==> src/rtl/dmem_arbiter_if.sv <==
// Bus bundle between the data-RAM arbiter, its two requesters and the RAM.
// p1_lock is present only when DMEM_ARB_LOCK_EN is defined.
interface dmem_arbiter_if #(
    parameter int WIDTH = 32
);
    logic             p0_req;
    logic             p0_we;
    logic [WIDTH-1:0] p0_addr;
    logic [WIDTH-1:0] p0_wdata;
    logic             p0_gnt;
    logic [WIDTH-1:0] p0_rdata;
    logic             p0_rvalid;

    logic             p1_req;
    logic             p1_we;
    logic [WIDTH-1:0] p1_addr;
    logic [WIDTH-1:0] p1_wdata;
    logic             p1_gnt;
    logic [WIDTH-1:0] p1_rdata;
    logic             p1_rvalid;
`ifdef DMEM_ARB_LOCK_EN
    logic             p1_lock;
`endif

    logic [WIDTH-1:0] mem_addr;
    logic [WIDTH-1:0] mem_wdata;
    logic             mem_we;
    logic [WIDTH-1:0] mem_rdata;

    modport slave (
        input  p0_req, p0_we, p0_addr, p0_wdata,
        output p0_gnt, p0_rdata, p0_rvalid,
        input  p1_req, p1_we, p1_addr, p1_wdata,
        output p1_gnt, p1_rdata, p1_rvalid,
`ifdef DMEM_ARB_LOCK_EN
        input  p1_lock,
`endif
        output mem_addr, mem_wdata, mem_we,
        input  mem_rdata
    );

    modport master (
        output p0_req, p0_we, p0_addr, p0_wdata,
        input  p0_gnt, p0_rdata, p0_rvalid,
        output p1_req, p1_we, p1_addr, p1_wdata,
        input  p1_gnt, p1_rdata, p1_rvalid,
`ifdef DMEM_ARB_LOCK_EN
        output p1_lock,
`endif
        input  mem_addr, mem_wdata, mem_we,
        output mem_rdata
    );
endinterface

==> src/rtl/dmem_arbiter.sv <==
// Two-port arbiter in front of the single-port data RAM: port 0 has priority, port 1 is
// protected by an anti-starvation counter. Optional atomic lock for port 1: DMEM_ARB_LOCK_EN.
module dmem_arbiter #(
    parameter int WIDTH        = 32,
    parameter int STARVE_LIMIT = 4
) (
    input  logic           clk,
    input  logic           rst_n,
    dmem_arbiter_if.slave  bus
);
    typedef enum logic [1:0] {
        IDLE = 2'd0,
        OWN0 = 2'd1,
        OWN1 = 2'd2
    } state_e;

    localparam logic [3:0] LIMIT = 4'(STARVE_LIMIT);

    state_e           state_q, state_d;
    logic [3:0]       starve_q, starve_d;
    logic             gnt0_s, gnt1_s, lock_s;
    logic             rd0_s, rd1_s;
    logic [WIDTH-1:0] mem_addr_s, mem_wdata_s;
    logic             mem_we_s;
    logic [WIDTH-1:0] p0_rdata_q, p1_rdata_q;
    logic             p0_rvalid_q, p1_rvalid_q;

`ifdef DMEM_ARB_LOCK_EN
    assign lock_s = (state_q == OWN1) && bus.p1_lock && bus.p1_req;
`else
    // Last-owner state only steers the lock; kept for observability in this build.
    logic unused_state_s;
    assign lock_s         = 1'b0;
    assign unused_state_s = ^state_q;
`endif

    // Grant selection: lock, then starvation relief, then port-0 priority.
    always_comb begin
        gnt0_s = 1'b0;
        gnt1_s = 1'b0;
        if (!rst_n) begin
            gnt0_s = 1'b0;
            gnt1_s = 1'b0;
        end else if (lock_s) begin
            gnt1_s = 1'b1;
        end else if (bus.p0_req && bus.p1_req) begin
            if (starve_q == LIMIT) begin
                gnt1_s = 1'b1;
            end else begin
                gnt0_s = 1'b1;
            end
        end else if (bus.p0_req) begin
            gnt0_s = 1'b1;
        end else if (bus.p1_req) begin
            gnt1_s = 1'b1;
        end else begin
            gnt0_s = 1'b0;
            gnt1_s = 1'b0;
        end
    end

    // RAM mux: granted port drives the RAM, zeros when idle.
    always_comb begin
        mem_addr_s  = '0;
        mem_wdata_s = '0;
        mem_we_s    = 1'b0;
        case ({gnt1_s, gnt0_s})
            2'b01: begin
                mem_addr_s  = bus.p0_addr;
                mem_wdata_s = bus.p0_wdata;
                mem_we_s    = bus.p0_we;
            end
            2'b10: begin
                mem_addr_s  = bus.p1_addr;
                mem_wdata_s = bus.p1_wdata;
                mem_we_s    = bus.p1_we;
            end
            default: begin
                mem_addr_s  = '0;
                mem_wdata_s = '0;
                mem_we_s    = 1'b0;
            end
        endcase
    end

    // Next owner state and starvation counter (saturating, cleared once port 1 is served or idle).
    always_comb begin
        state_d  = IDLE;
        starve_d = starve_q;
        if (gnt0_s) begin
            state_d = OWN0;
        end else if (gnt1_s) begin
            state_d = OWN1;
        end else begin
            state_d = IDLE;
        end
        if (gnt1_s || !bus.p1_req) begin
            starve_d = 4'd0;
        end else if (gnt0_s && (starve_q < LIMIT)) begin
            starve_d = starve_q + 4'd1;
        end else begin
            starve_d = starve_q;
        end
    end

    assign rd0_s = gnt0_s && !bus.p0_we;
    assign rd1_s = gnt1_s && !bus.p1_we;

    // Owner FSM, counter and registered read-return path.
    always_ff @(posedge clk or negedge rst_n) begin
        if (!rst_n) begin
            state_q     <= IDLE;
            starve_q    <= 4'd0;
            p0_rdata_q  <= '0;
            p1_rdata_q  <= '0;
            p0_rvalid_q <= 1'b0;
            p1_rvalid_q <= 1'b0;
        end else begin
            state_q     <= state_d;
            starve_q    <= starve_d;
            p0_rvalid_q <= rd0_s;
            p1_rvalid_q <= rd1_s;
            if (rd0_s) begin
                p0_rdata_q <= bus.mem_rdata;
            end else begin
                p0_rdata_q <= p0_rdata_q;
            end
            if (rd1_s) begin
                p1_rdata_q <= bus.mem_rdata;
            end else begin
                p1_rdata_q <= p1_rdata_q;
            end
        end
    end

    assign bus.p0_gnt    = gnt0_s;
    assign bus.p1_gnt    = gnt1_s;
    assign bus.p0_rdata  = p0_rdata_q;
    assign bus.p1_rdata  = p1_rdata_q;
    assign bus.p0_rvalid = p0_rvalid_q;
    assign bus.p1_rvalid = p1_rvalid_q;
    assign bus.mem_addr  = mem_addr_s;
    assign bus.mem_wdata = mem_wdata_s;
    assign bus.mem_we    = mem_we_s;
endmodule

==> src/flat_wrapper.sv <==
// flat-port wrapper written by rule: the top's interface ports become plain ports
module dmem_arbiter_flat 
#(
    parameter int WIDTH        = 32,
    parameter int STARVE_LIMIT = 4
)
  (clk, rst_n, bus_p0_req, bus_p0_we, bus_p0_addr, bus_p0_wdata, bus_p0_gnt, bus_p0_rdata, bus_p0_rvalid, bus_p1_req, bus_p1_we, bus_p1_addr, bus_p1_wdata, bus_p1_gnt, bus_p1_rdata, bus_p1_rvalid, bus_mem_addr, bus_mem_wdata, bus_mem_we, bus_mem_rdata);
  dmem_arbiter_if #(.WIDTH(WIDTH)) bus_i ();
  input  logic clk;
  input  logic rst_n;
  input wire logic [$bits(bus_i.p0_req)-1:0] bus_p0_req;
  input wire logic [$bits(bus_i.p0_we)-1:0] bus_p0_we;
  input wire logic [$bits(bus_i.p0_addr)-1:0] bus_p0_addr;
  input wire logic [$bits(bus_i.p0_wdata)-1:0] bus_p0_wdata;
  output wire logic [$bits(bus_i.p0_gnt)-1:0] bus_p0_gnt;
  output wire logic [$bits(bus_i.p0_rdata)-1:0] bus_p0_rdata;
  output wire logic [$bits(bus_i.p0_rvalid)-1:0] bus_p0_rvalid;
  input wire logic [$bits(bus_i.p1_req)-1:0] bus_p1_req;
  input wire logic [$bits(bus_i.p1_we)-1:0] bus_p1_we;
  input wire logic [$bits(bus_i.p1_addr)-1:0] bus_p1_addr;
  input wire logic [$bits(bus_i.p1_wdata)-1:0] bus_p1_wdata;
  output wire logic [$bits(bus_i.p1_gnt)-1:0] bus_p1_gnt;
  output wire logic [$bits(bus_i.p1_rdata)-1:0] bus_p1_rdata;
  output wire logic [$bits(bus_i.p1_rvalid)-1:0] bus_p1_rvalid;
  output wire logic [$bits(bus_i.mem_addr)-1:0] bus_mem_addr;
  output wire logic [$bits(bus_i.mem_wdata)-1:0] bus_mem_wdata;
  output wire logic [$bits(bus_i.mem_we)-1:0] bus_mem_we;
  input wire logic [$bits(bus_i.mem_rdata)-1:0] bus_mem_rdata;
  assign bus_i.p0_req = bus_p0_req;
  assign bus_i.p0_we = bus_p0_we;
  assign bus_i.p0_addr = bus_p0_addr;
  assign bus_i.p0_wdata = bus_p0_wdata;
  assign bus_p0_gnt = bus_i.p0_gnt;
  assign bus_p0_rdata = bus_i.p0_rdata;
  assign bus_p0_rvalid = bus_i.p0_rvalid;
  assign bus_i.p1_req = bus_p1_req;
  assign bus_i.p1_we = bus_p1_we;
  assign bus_i.p1_addr = bus_p1_addr;
  assign bus_i.p1_wdata = bus_p1_wdata;
  assign bus_p1_gnt = bus_i.p1_gnt;
  assign bus_p1_rdata = bus_i.p1_rdata;
  assign bus_p1_rvalid = bus_i.p1_rvalid;
  assign bus_mem_addr = bus_i.mem_addr;
  assign bus_mem_wdata = bus_i.mem_wdata;
  assign bus_mem_we = bus_i.mem_we;
  assign bus_i.mem_rdata = bus_mem_rdata;
  dmem_arbiter #(.WIDTH(WIDTH), .STARVE_LIMIT(STARVE_LIMIT)) u_core (.clk(clk), .rst_n(rst_n), .bus(bus_i));
endmodule
==> config.mk <==
export PLATFORM = ihp-sg13g2
export DESIGN_NAME = dmem_arbiter_flat
export DESIGN_NICKNAME = d
export VERILOG_FILES = /design/src/rtl/dmem_arbiter_if.sv /design/src/rtl/dmem_arbiter.sv /design/src/flat_wrapper.sv
export SDC_FILE = /design/constraint.sdc
export NUM_CORES = 1
export LEC_CHECK = 0
export BUFFER_PORTS_ARGS = -buffer_cell sg13g2_buf_2
export CORE_MARGIN = 22
export CORE_UTILIZATION = 44
export DETAILED_ROUTE_END_ITERATION = 7
export PLACE_DENSITY_LB_ADDON = 0.25
export RECOVER_POWER = 25
export SLEW_MARGIN = 20
export SYNTH_ARGS = -nofsm -noshare
export SYNTH_HDL_FRONTEND = slang
export SYNTH_SLANG_ARGS = --single-unit
==> constraint.sdc <==
create_clock -name clk -period 1.7 [get_ports clk]
set_clock_uncertainty 0.2 [all_clocks]
set_input_delay 0.085 -clock clk [delete_from_list [all_inputs] [get_ports clk]]
set_output_delay 0.085 -clock clk [all_outputs]
set_load 0.01 [all_outputs]
==> summary.md, run 1 <==
| Metric | Value |
|---|---|
| Run status | finished, violations left |
| Failing checks | max-fanout violations |
| Layer carrying the most global-route usage | Metal2 |
| Type of the tightest min-delay check | input pin to flop |
| Metal3 Track Usage GR | 0.169 |
| Hold wc startpoint | bus_p1_we |
| Seq cells post-synth | 70 |
| Library cell used as clock root buffer | sg13g2_buf_4 |
| Clock Pin Slew Worst Setup and Hold Paths | 0.03 ns |
| Cell area after synthesis | 7070 um2 |
| Hold Vio Cnt, Final | 0 |
| GRT overflow | 0 |
| Wire length on Metal4 | 967 um |
| # setup viols final | 0 |
| Setup repair after global routing missed its margin | true |
| Setup tns final | 0 ns |
| Switching portion of total power | 0.210 |
| Height of the die | 171 um |
| Capture instance of the worst register-to-register path | u_core.bus.p1_rdata[11]$_DFFE_PN0P_ |
| Antenna violations before repair | 0 |
| Synthesized instance count | 405 |
| Req. time, crit path | 1.41 ns |
| WHS | 0.0499 ns |
| Register share of total power | 0.551 |
| Sum of routed wire length over all layers | 25,700 um |
| Number of cell instances on the worst register-to-register path | 7 |
| Tap Cells | 0 |
| Clock network fraction of design power | 0.243 |
| Vias per cell | 5.86 |
| Hold Path Stages | 5 |
| Largest net degree at the start of global routing | 17 |
| Vias in the first global route | 4,796 |
| Total number of vias | 4,749 |
| Die footprint | 29,100 um2 |
| Ys Warns | 1 |
| H-tree depth | 4 |
| Initial cell density of the core | 0.449 |
| Number of buffers inserted during clock tree synthesis | 17 |
| Reported max-cap violation count | 0 |
| Routed wire length on Metal3 | 10,900 um |
| Number of buffers on the longest clock path | 2 |
| Drt initial violations | 313 |
| Wire per inst | 31.7 um |
| Worst slew margin relative to its limit | 0.908 |
| Routed length on Metal2 | 13,900 um |
| Combinational group share of total power | 0.206 |
| Combined global-route utilization of all metal layers | 0.114 |
| FF-to-FF Start | u_core.starve_q[0]$_DFFE_PN0P_ |
| First-pass GRT wire length | 36,500 um |
| Distinct cell type count after synthesis | 21 |
| Capturing element type of the critical path | primary output |
| Hold worst-path end | u_core.bus.p1_rdata[30]$_DFFE_PN0P_ |
| Total count of max-transition violations in the final report | 0 |
| Die X | 171 um |
| Diodes inserted | 0 |
| Period utilisation layout | 0.977 |
| Routability congestion estimate from global placement | 0.679 |
| Core utilization of the finished layout | 0.716 |
| Switching power | 1.03 mW |
| Max-fanout violation count | 1 |
| Register-to-register path setup slack | 0.08 ns |
| Number of top-level design ports | 299 |
| Fraction of layout instances using a drive strength above 1 | 0.438 |
| Fill count | 709 |
| Leakage power of the design | 385 nW |
| Internal power of the cells | 3.88 mW |
| Area growth syn-to-layout | 59.5% |
| Insertion delay to the later sink of the worst-skew pair | 0.32 ns |
| Maximum clock frequency | 602 MHz |
| Area inside the core boundary | 15,700 um2 |
| Post-Synthesis Mean Instance Area | 17.4 um2 |
| Max VDD drop | 7450 uV |
| Pre-antenna DRT Iters | 4 |
| Count of antenna-violating nets left after detailed routing | 0 |
| Category of the critical setup timing path | flop to primary output |
| Placement row count | 33 |
| TritonCTS clock tree | built |
| Global Route Metal2 Usage | 0.299 |
| Total clock sinks | 70 |
| Sort of element at the start of the critical path | flop |
| Pwr per Cell Area | 436 nW/um2 |
| Portion of the post-synthesis area used by sequential elements | 0.485 |
| Shortest period the worst path allows | 1.66 ns |
| Detailed-placement wirelength estimate | 20,900 um |
| Final standard cell area without fillers | 11,300 um2 |
| Placed Instance Area | 9910 um2 |
| Overall Power | 4.91 mW |
| DRC viols | 0 |
| Number of I/O port buffers | 298 |
| Syn nets | 571 |
| Total Nets Final | 969 |
| Arrival time of the worst setup path | 1.38 ns |
| Largest driver fanout on the critical path | 6 |
| Routing usage on Metal4 | 0.00487 |
| Worst Tran Pin Value | 0.230 ns |
==> worst max-delay path, cell delays in order, from the launching register on <==
cell and delay, ns:
sg13g2_dfrbpq_2 0.20, sg13g2_nor2b_2 0.12, sg13g2_a21o_2 0.20, sg13g2_buf_8 0.11, sg13g2_buf_1 0.09, sg13g2_nand3_1 0.11, sg13g2_a21oi_1 0.11, sg13g2_buf_2 0.11
==> power by group through the flow <==
stage	combinational, mW	sequential [mW]	clock (mW)
finish	1.01	2.71	1.19
global placement	0.909	2.71	0
global route	1.09	2.72	1.27
detailed placement	0.924	2.72	0
floorplan	0.316	2.76	0
CTS	0.992	2.70	1.20
==> layout make-up <==
| type | instances | area, um2 | area share |
|---|---|---|---|
| timing repair buffer | 426 | 4180 | 0.371 |
| multi-input combinational | 282 | 3180 | 0.282 |
| inverter | 6 | 32.7 | 0.00290 |
| sequential | 70 | 3430 | 0.305 |
| clock inverter | 10 | 54.4 | 0.00483 |
| clock buffer | 17 | 392 | 0.0348 |
==> flip-flops by register name, summed over array words and instances, names as in the netlist <==
| name | count |
|---|---|
| u_core.bus.p0_rdata | 32 |
| u_core.bus.p0_rvalid | 1 |
| u_core.bus.p1_rdata | 32 |
| u_core.bus.p1_rvalid | 1 |
| u_core.starve_q | 4 |
==> cell usage in the layout (no fill, tap or decap) <==
cell	synthesis	layout
sg13g2_nand2_1	3	3
sg13g2_nand3_1	131	131
sg13g2_inv_1	6	16
sg13g2_dlygate4sd3_1	0	39
sg13g2_and3_1	1	1
sg13g2_o21ai_1	1	1
sg13g2_nand4_1	1	1
sg13g2_a21o_2	0	1
sg13g2_nor4_1	1	1
sg13g2_dfrbpq_2	0	2
sg13g2_xnor2_1	2	2
sg13g2_nor2b_1	1	1
sg13g2_nor2_1	4	4
sg13g2_buf_2	13	315
sg13g2_nor2_2	1	1
sg13g2_nor2b_2	1	1
sg13g2_buf_8	3	23
sg13g2_buf_4	5	8
sg13g2_a21oi_2	0	4
sg13g2_buf_1	26	58
sg13g2_dfrbpq_1	70	68
sg13g2_nor3_1	2	2
sg13g2_a21oi_1	68	64
sg13g2_mux2_1	64	64
==> per-layer routing <==
layer / vias up / share of wire
Metal1: 2320 / -
Metal5: - / 0
Metal2: 2277 / 0.54
Metal4: 0 / 0.038
Metal3: 152 / 0.42
==> Yosys cell counts <==
cell type / count / share of area
sg13g2_buf_4: 5 / 0.010
sg13g2_nor2_1: 4 / 0.0041
sg13g2_nand4_1: 1 / 0.0015
sg13g2_o21ai_1: 1 / 0.0013
sg13g2_nor4_1: 1 / 0.0015
sg13g2_dfrbpq_1: 70 / 0.49
sg13g2_nor2b_1: 1 / 0.0013
sg13g2_a21o_1: 1 / 0.0018
sg13g2_inv_1: 6 / 0.0046
sg13g2_nor2b_2: 1 / 0.0018
sg13g2_and3_1: 1 / 0.0018
sg13g2_mux2_1: 64 / 0.16
sg13g2_nor3_1: 2 / 0.0026
sg13g2_nor2_2: 1 / 0.0015
sg13g2_xnor2_1: 2 / 0.0041
sg13g2_a21oi_1: 68 / 0.087
sg13g2_buf_8: 3 / 0.010
sg13g2_nand2_1: 3 / 0.0031
sg13g2_buf_1: 26 / 0.027
sg13g2_nand3_1: 131 / 0.17
sg13g2_buf_2: 13 / 0.017
==> through the flow <==
step | setup slack [ns] | std cells
after floorplan | 0.455 | 405
after global placement | 0.193 | 734
after detailed placement | 0.138 | 734
after CTS | 0.00339 | 802
after global routing | -0.0428 | 811
final | 0.0396 | 811
==> logic make-up (layout without fill, tap and decap cells) <==
group                  after synthesis  after routing  share of synthesized area
AND/OR/NAND/NOR                    146            146                      0.187
flip-flops                          70             70                      0.485
buffers and inverters               53            459                     0.0683
multiplexers                        64             64                      0.164
AO/OA/AOI/OAI                       70             70                     0.0904
XOR/XNOR                             2              2                    0.00411
==> timing repair <==
item / CTS / global route
cloned: 0 / 0
pin swaps: 2 / 14
hold buffers: 39 / 0
gates resized for setup: 11 / 36
setup buffers: 2 / 9
endpoints found under the setup margin: 56 / 55
hold endpoints to repair: 72 / 0
==> worst max path at each step <==
stage               cells past startpoint                             endpoint  slack [ns]                           start
floorplan                               7   u_core.bus.p1_rdata[0]$_DFFE_PN0P_        0.45  u_core.starve_q[2]$_DFFE_PN0P_
global placement                        6  u_core.bus.p1_rdata[10]$_DFFE_PN0P_        0.19  u_core.starve_q[2]$_DFFE_PN0P_
detailed placement                      6   u_core.bus.p1_rdata[8]$_DFFE_PN0P_        0.14  u_core.starve_q[2]$_DFFE_PN0P_
CTS                                     7                     bus_mem_addr[15]       0.003  u_core.starve_q[2]$_DFFE_PN0P_
global route                            7                    bus_mem_wdata[23]       -0.04  u_core.starve_q[2]$_DFFE_PN0P_
finish                                  7                    bus_mem_wdata[23]        0.04  u_core.starve_q[2]$_DFFE_PN0P_
No activity file was read; power rests on OpenSTA's default activity.
==> run 2, diff against run 1 <==
- CORE_UTILIZATION: 44 -> 45
- CTS_BUF_LIST: default -> sg13g2_buf_8
==> run 2 against run 1 <==
  * The run still ends with max-fanout violations unresolved
  * Maximum frequency up 2.1%
  * Power down 0.55%
  * Combinational power down 6%
  * Final cell count down 1.1%
  * First-iteration DRC count down 24%
  * Count of clock-buffer cells in the layout unchanged
  * Cell area down 2.8%
  * Setup slack better by 0.033 ns
  * Critical path type is now input pin to flop
  * Largest cell class unchanged
  * Highest routed layer is now Metal5
==> summary.md, run 2 (same netlist as run 1, synthesis figures left out) <==
| Metric | Value |
|---|---|
| H-tree depth | 4 (unchanged) |
| Drt initial violations | 237 (was 313) |
| List of cells traversed by the critical path | dlygate4sd3_1, buf_2, inv_1, a21o_2, buf_1, nand4_1, buf_2, buf_1, mux2_1 (was nor2b_2, a21o_2, buf_8, buf_1, nand3_1, a21oi_1, buf_2) |
| Count of antenna-violating nets left after detailed routing | 0 (unchanged) |
| Routed wire length on Metal3 | 10,600 um (was 10,900 um) |
| Reported max-cap violation count | 0 (unchanged) |
| Wire length on Metal4 | 731 um (was 967 um) |
| Commonest cells after routing, fill and taps aside | 275 x sg13g2_buf_2, 131 x sg13g2_nand3_1, 104 x sg13g2_buf_1 (was 315 x sg13g2_buf_2, 131 x sg13g2_nand3_1, 68 x sg13g2_dfrbpq_1) |
| Vias per cell | 5.80 (was 5.86) |
| Core utilization of the finished layout | 0.726 (was 0.716) |
| Arrival time of the worst setup path | 1.53 ns (was 1.38 ns) |
| Die X | 169 um (was 171 um) |
| GRT overflow | 0 (unchanged) |
| Number of buffers on the longest clock path | 2 (unchanged) |
| Run status | finished, violations left (unchanged) |
| Worst path top cell family by delay | buffers and inverters (was compound AO/OA/AOI/OAI gates) |
| Total count of max-transition violations in the final report | 0 (unchanged) |
| Sort of element at the start of the critical path | input pin (was flop) |
| Detailed-placement wirelength estimate | 20,800 um (was 20,900 um) |
| Diodes inserted | 0 (unchanged) |
| Type of the tightest min-delay check | input pin to flop (unchanged) |
| First-pass GRT wire length | 37,100 um (was 36,500 um) |
| Height of the die | 169 um (was 171 um) |
| Pwr per Cell Area | 446 nW/um2 (was 436 nW/um2) |
| Failing checks | max-fanout violations (unchanged) |
| # setup viols final | 0 (unchanged) |
| Total number of vias | 4,652 (was 4,749) |
| Routed length on Metal2 | 14,300 um (was 13,900 um) |
| Insertion delay to the later sink of the worst-skew pair | 0.22 ns (was 0.32 ns) |
| Maximum cell stage delay along the critical path | 0.35 ns (was 0.20 ns) |
| Area inside the core boundary | 15,100 um2 (was 15,700 um2) |
| Category of the critical setup timing path | input pin to flop (was flop to primary output) |
| Shortest period the worst path allows | 1.63 ns (was 1.66 ns) |
| Max VDD drop | 25,600 uV (was 7450 uV) |
| Most common cell after layout, fill and taps aside | sg13g2_buf_2 (unchanged) |
| Combined global-route utilization of all metal layers | 0.119 (was 0.114) |
| Worst slew margin relative to its limit | 0.882 (was 0.908) |
| Clock Pin Slew Worst Setup and Hold Paths | 0.03 ns (about the same) |
| Wire per inst | 32.0 um (was 31.7 um) |
| Antenna violations before repair | 0 (unchanged) |
| Hold Vio Cnt, Final | 0 (unchanged) |
| DRC viols | 0 (unchanged) |
| Largest driver fanout on the critical path | 8 (was 6) |
| Vias in the first global route | 4,660 (was 4,796) |
| Tap Cells | 0 (unchanged) |
| Setup tns final | 0 ns (unchanged) |
| Period utilisation layout | 0.957 (was 0.977) |
| Pre-antenna DRT Iters | 4 (unchanged) |
| Die footprint | 28,700 um2 (was 29,100 um2) |
| Placement row count | 32 (was 33) |
| Library cell used as clock root buffer | sg13g2_buf_8 (was sg13g2_buf_4) |
| Area growth syn-to-layout | 55.1% (was 59.5%) |
| Max-fanout violation count | 1 (unchanged) |
| Fraction of layout instances using a drive strength above 1 | 0.374 (was 0.438) |
| Number of I/O port buffers | 298 (unchanged) |
| Leakage power of the design | 349 nW (was 385 nW) |
| Routability congestion estimate from global placement | 0.654 (was 0.679) |
| Worst Tran Pin Value | 0.295 ns (was 0.230 ns) |
| Req. time, crit path | 1.60 ns (was 1.41 ns) |
| Total clock sinks | 70 (unchanged) |
| Cell with the largest stage delay on the worst path | sg13g2_dlygate4sd3_1 (was sg13g2_dfrbpq_2) |
| TritonCTS clock tree | built (unchanged) |
| Total Nets Final | 960 (was 969) |
| Maximum clock frequency | 615 MHz (was 602 MHz) |
| Number of top-level design ports | 299 (unchanged) |
| Largest net degree at the start of global routing | 17 (unchanged) |
| Initial cell density of the core | 0.468 (was 0.449) |
| Number of buffers inserted during clock tree synthesis | 17 (unchanged) |
| Sum of routed wire length over all layers | 25,700 um (about the same) |
| CP Buf/Inv Count | 6 (was 3) |
| Capturing element type of the critical path | flop (was primary output) |
## run 2: cell count changes in the layout (fill, tap and decap cells not counted)
cell	change
sg13g2_buf_8	-3
sg13g2_buf_1	+46
sg13g2_dfrbpq_1	+2
sg13g2_dlygate4sd3_1	-6
sg13g2_a21oi_1	+4
sg13g2_a21oi_2	-4
sg13g2_buf_2	-40
sg13g2_buf_4	-6
sg13g2_dfrbpq_2	-2
## run 2: layout make-up
| class | instances | area [um2] |
|---|---|---|
| Clock inverter | 10 | 54.4 |
| Clock buffer | 17 | 401 |
| Multi-Input combinational cell | 282 | 3160 |
| Fill cell | 712 | 4140 |
| Sequential cell | 70 | 3430 |
| Inverter | 6 | 32.7 |
| Timing Repair Buffer | 417 | 3890 |
## run 2: routing by layer
layer	vias to the layer above	part of all wire	track usage
Metal2	2200	0.56	0.319
Metal3	138	0.41	0.171
Metal1	2312	-	-
Metal5	-	0.00031	0
Metal4	2	0.028	0.00253
## run 2: worst register-to-register path, stage delays in order, from the launching register on
cell,delay [ns]
sg13g2_dfrbpq_1,0.21
sg13g2_nor2b_2,0.14
sg13g2_a21o_2,0.16
sg13g2_buf_1,0.09
sg13g2_nand4_1,0.11
sg13g2_buf_2,0.16
sg13g2_buf_1,0.20
sg13g2_mux2_1,0.20
## run 2: final timing paths
kind / from / slack, ns / end / cells after the start
worst max-delay path: bus_p0_req / 0.07 / u_core.bus.p1_rdata[4]$_DFFE_PN0P_ / 9
worst min-delay path: bus_p1_req / 0.005 / u_core.starve_q[3]$_DFFE_PN0P_ / 4
worst max register to register: u_core.starve_q[2]$_DFFE_PN0P_ / 0.11 / u_core.bus.p1_rdata[4]$_DFFE_PN0P_ / 7
worst min register to register: u_core.bus.p1_rdata[16]$_DFFE_PN0P_ / 0.11 / u_core.bus.p1_rdata[16]$_DFFE_PN0P_ / 1
max in group asynchronous: rst_n / 0.41 / u_core.bus.p0_rdata[16]$_DFFE_PN0P_ / 5
min in group asynchronous: rst_n / 0.14 / u_core.starve_q[1]$_DFFE_PN0P_ / 2
## run 2: repair_timing
item / CTS / global route
hold buffers: 33 / 0
endpoints found under the hold margin: 65 / 0
gates resized for setup: 2 / 15
pin swaps: 1 / 1
setup buffers: 2 / 4
gates cloned: 0 / 0
setup endpoints to repair: 23 / 44
## run 2: power breakdown
part | switching, mW | internal, mW | total (mW)
clock | 0.478 | 0.744 | 1.22
sequential | 0.112 | 2.60 | 2.71
combinational | 0.447 | 0.506 | 0.953
## run 2: through the flow
stage | instance area (um2) | total power [mW] | cells | hold WS (ns) | worst slack, ns
floorplan | 7070 | 3.08 | 405 | -0.0391 | 0.455
global placement | 9960 | 3.62 | 736 | 0.0856 | 0.242
detailed placement | 9960 | 3.65 | 736 | 0.0868 | 0.150
CTS | 11000 | 4.91 | 798 | 0.000775 | 0.0288
global route | 11000 | 5.08 | 802 | 0.00860 | -0.0124
finish | 11000 | 4.89 | 802 | 0.00461 | 0.0730
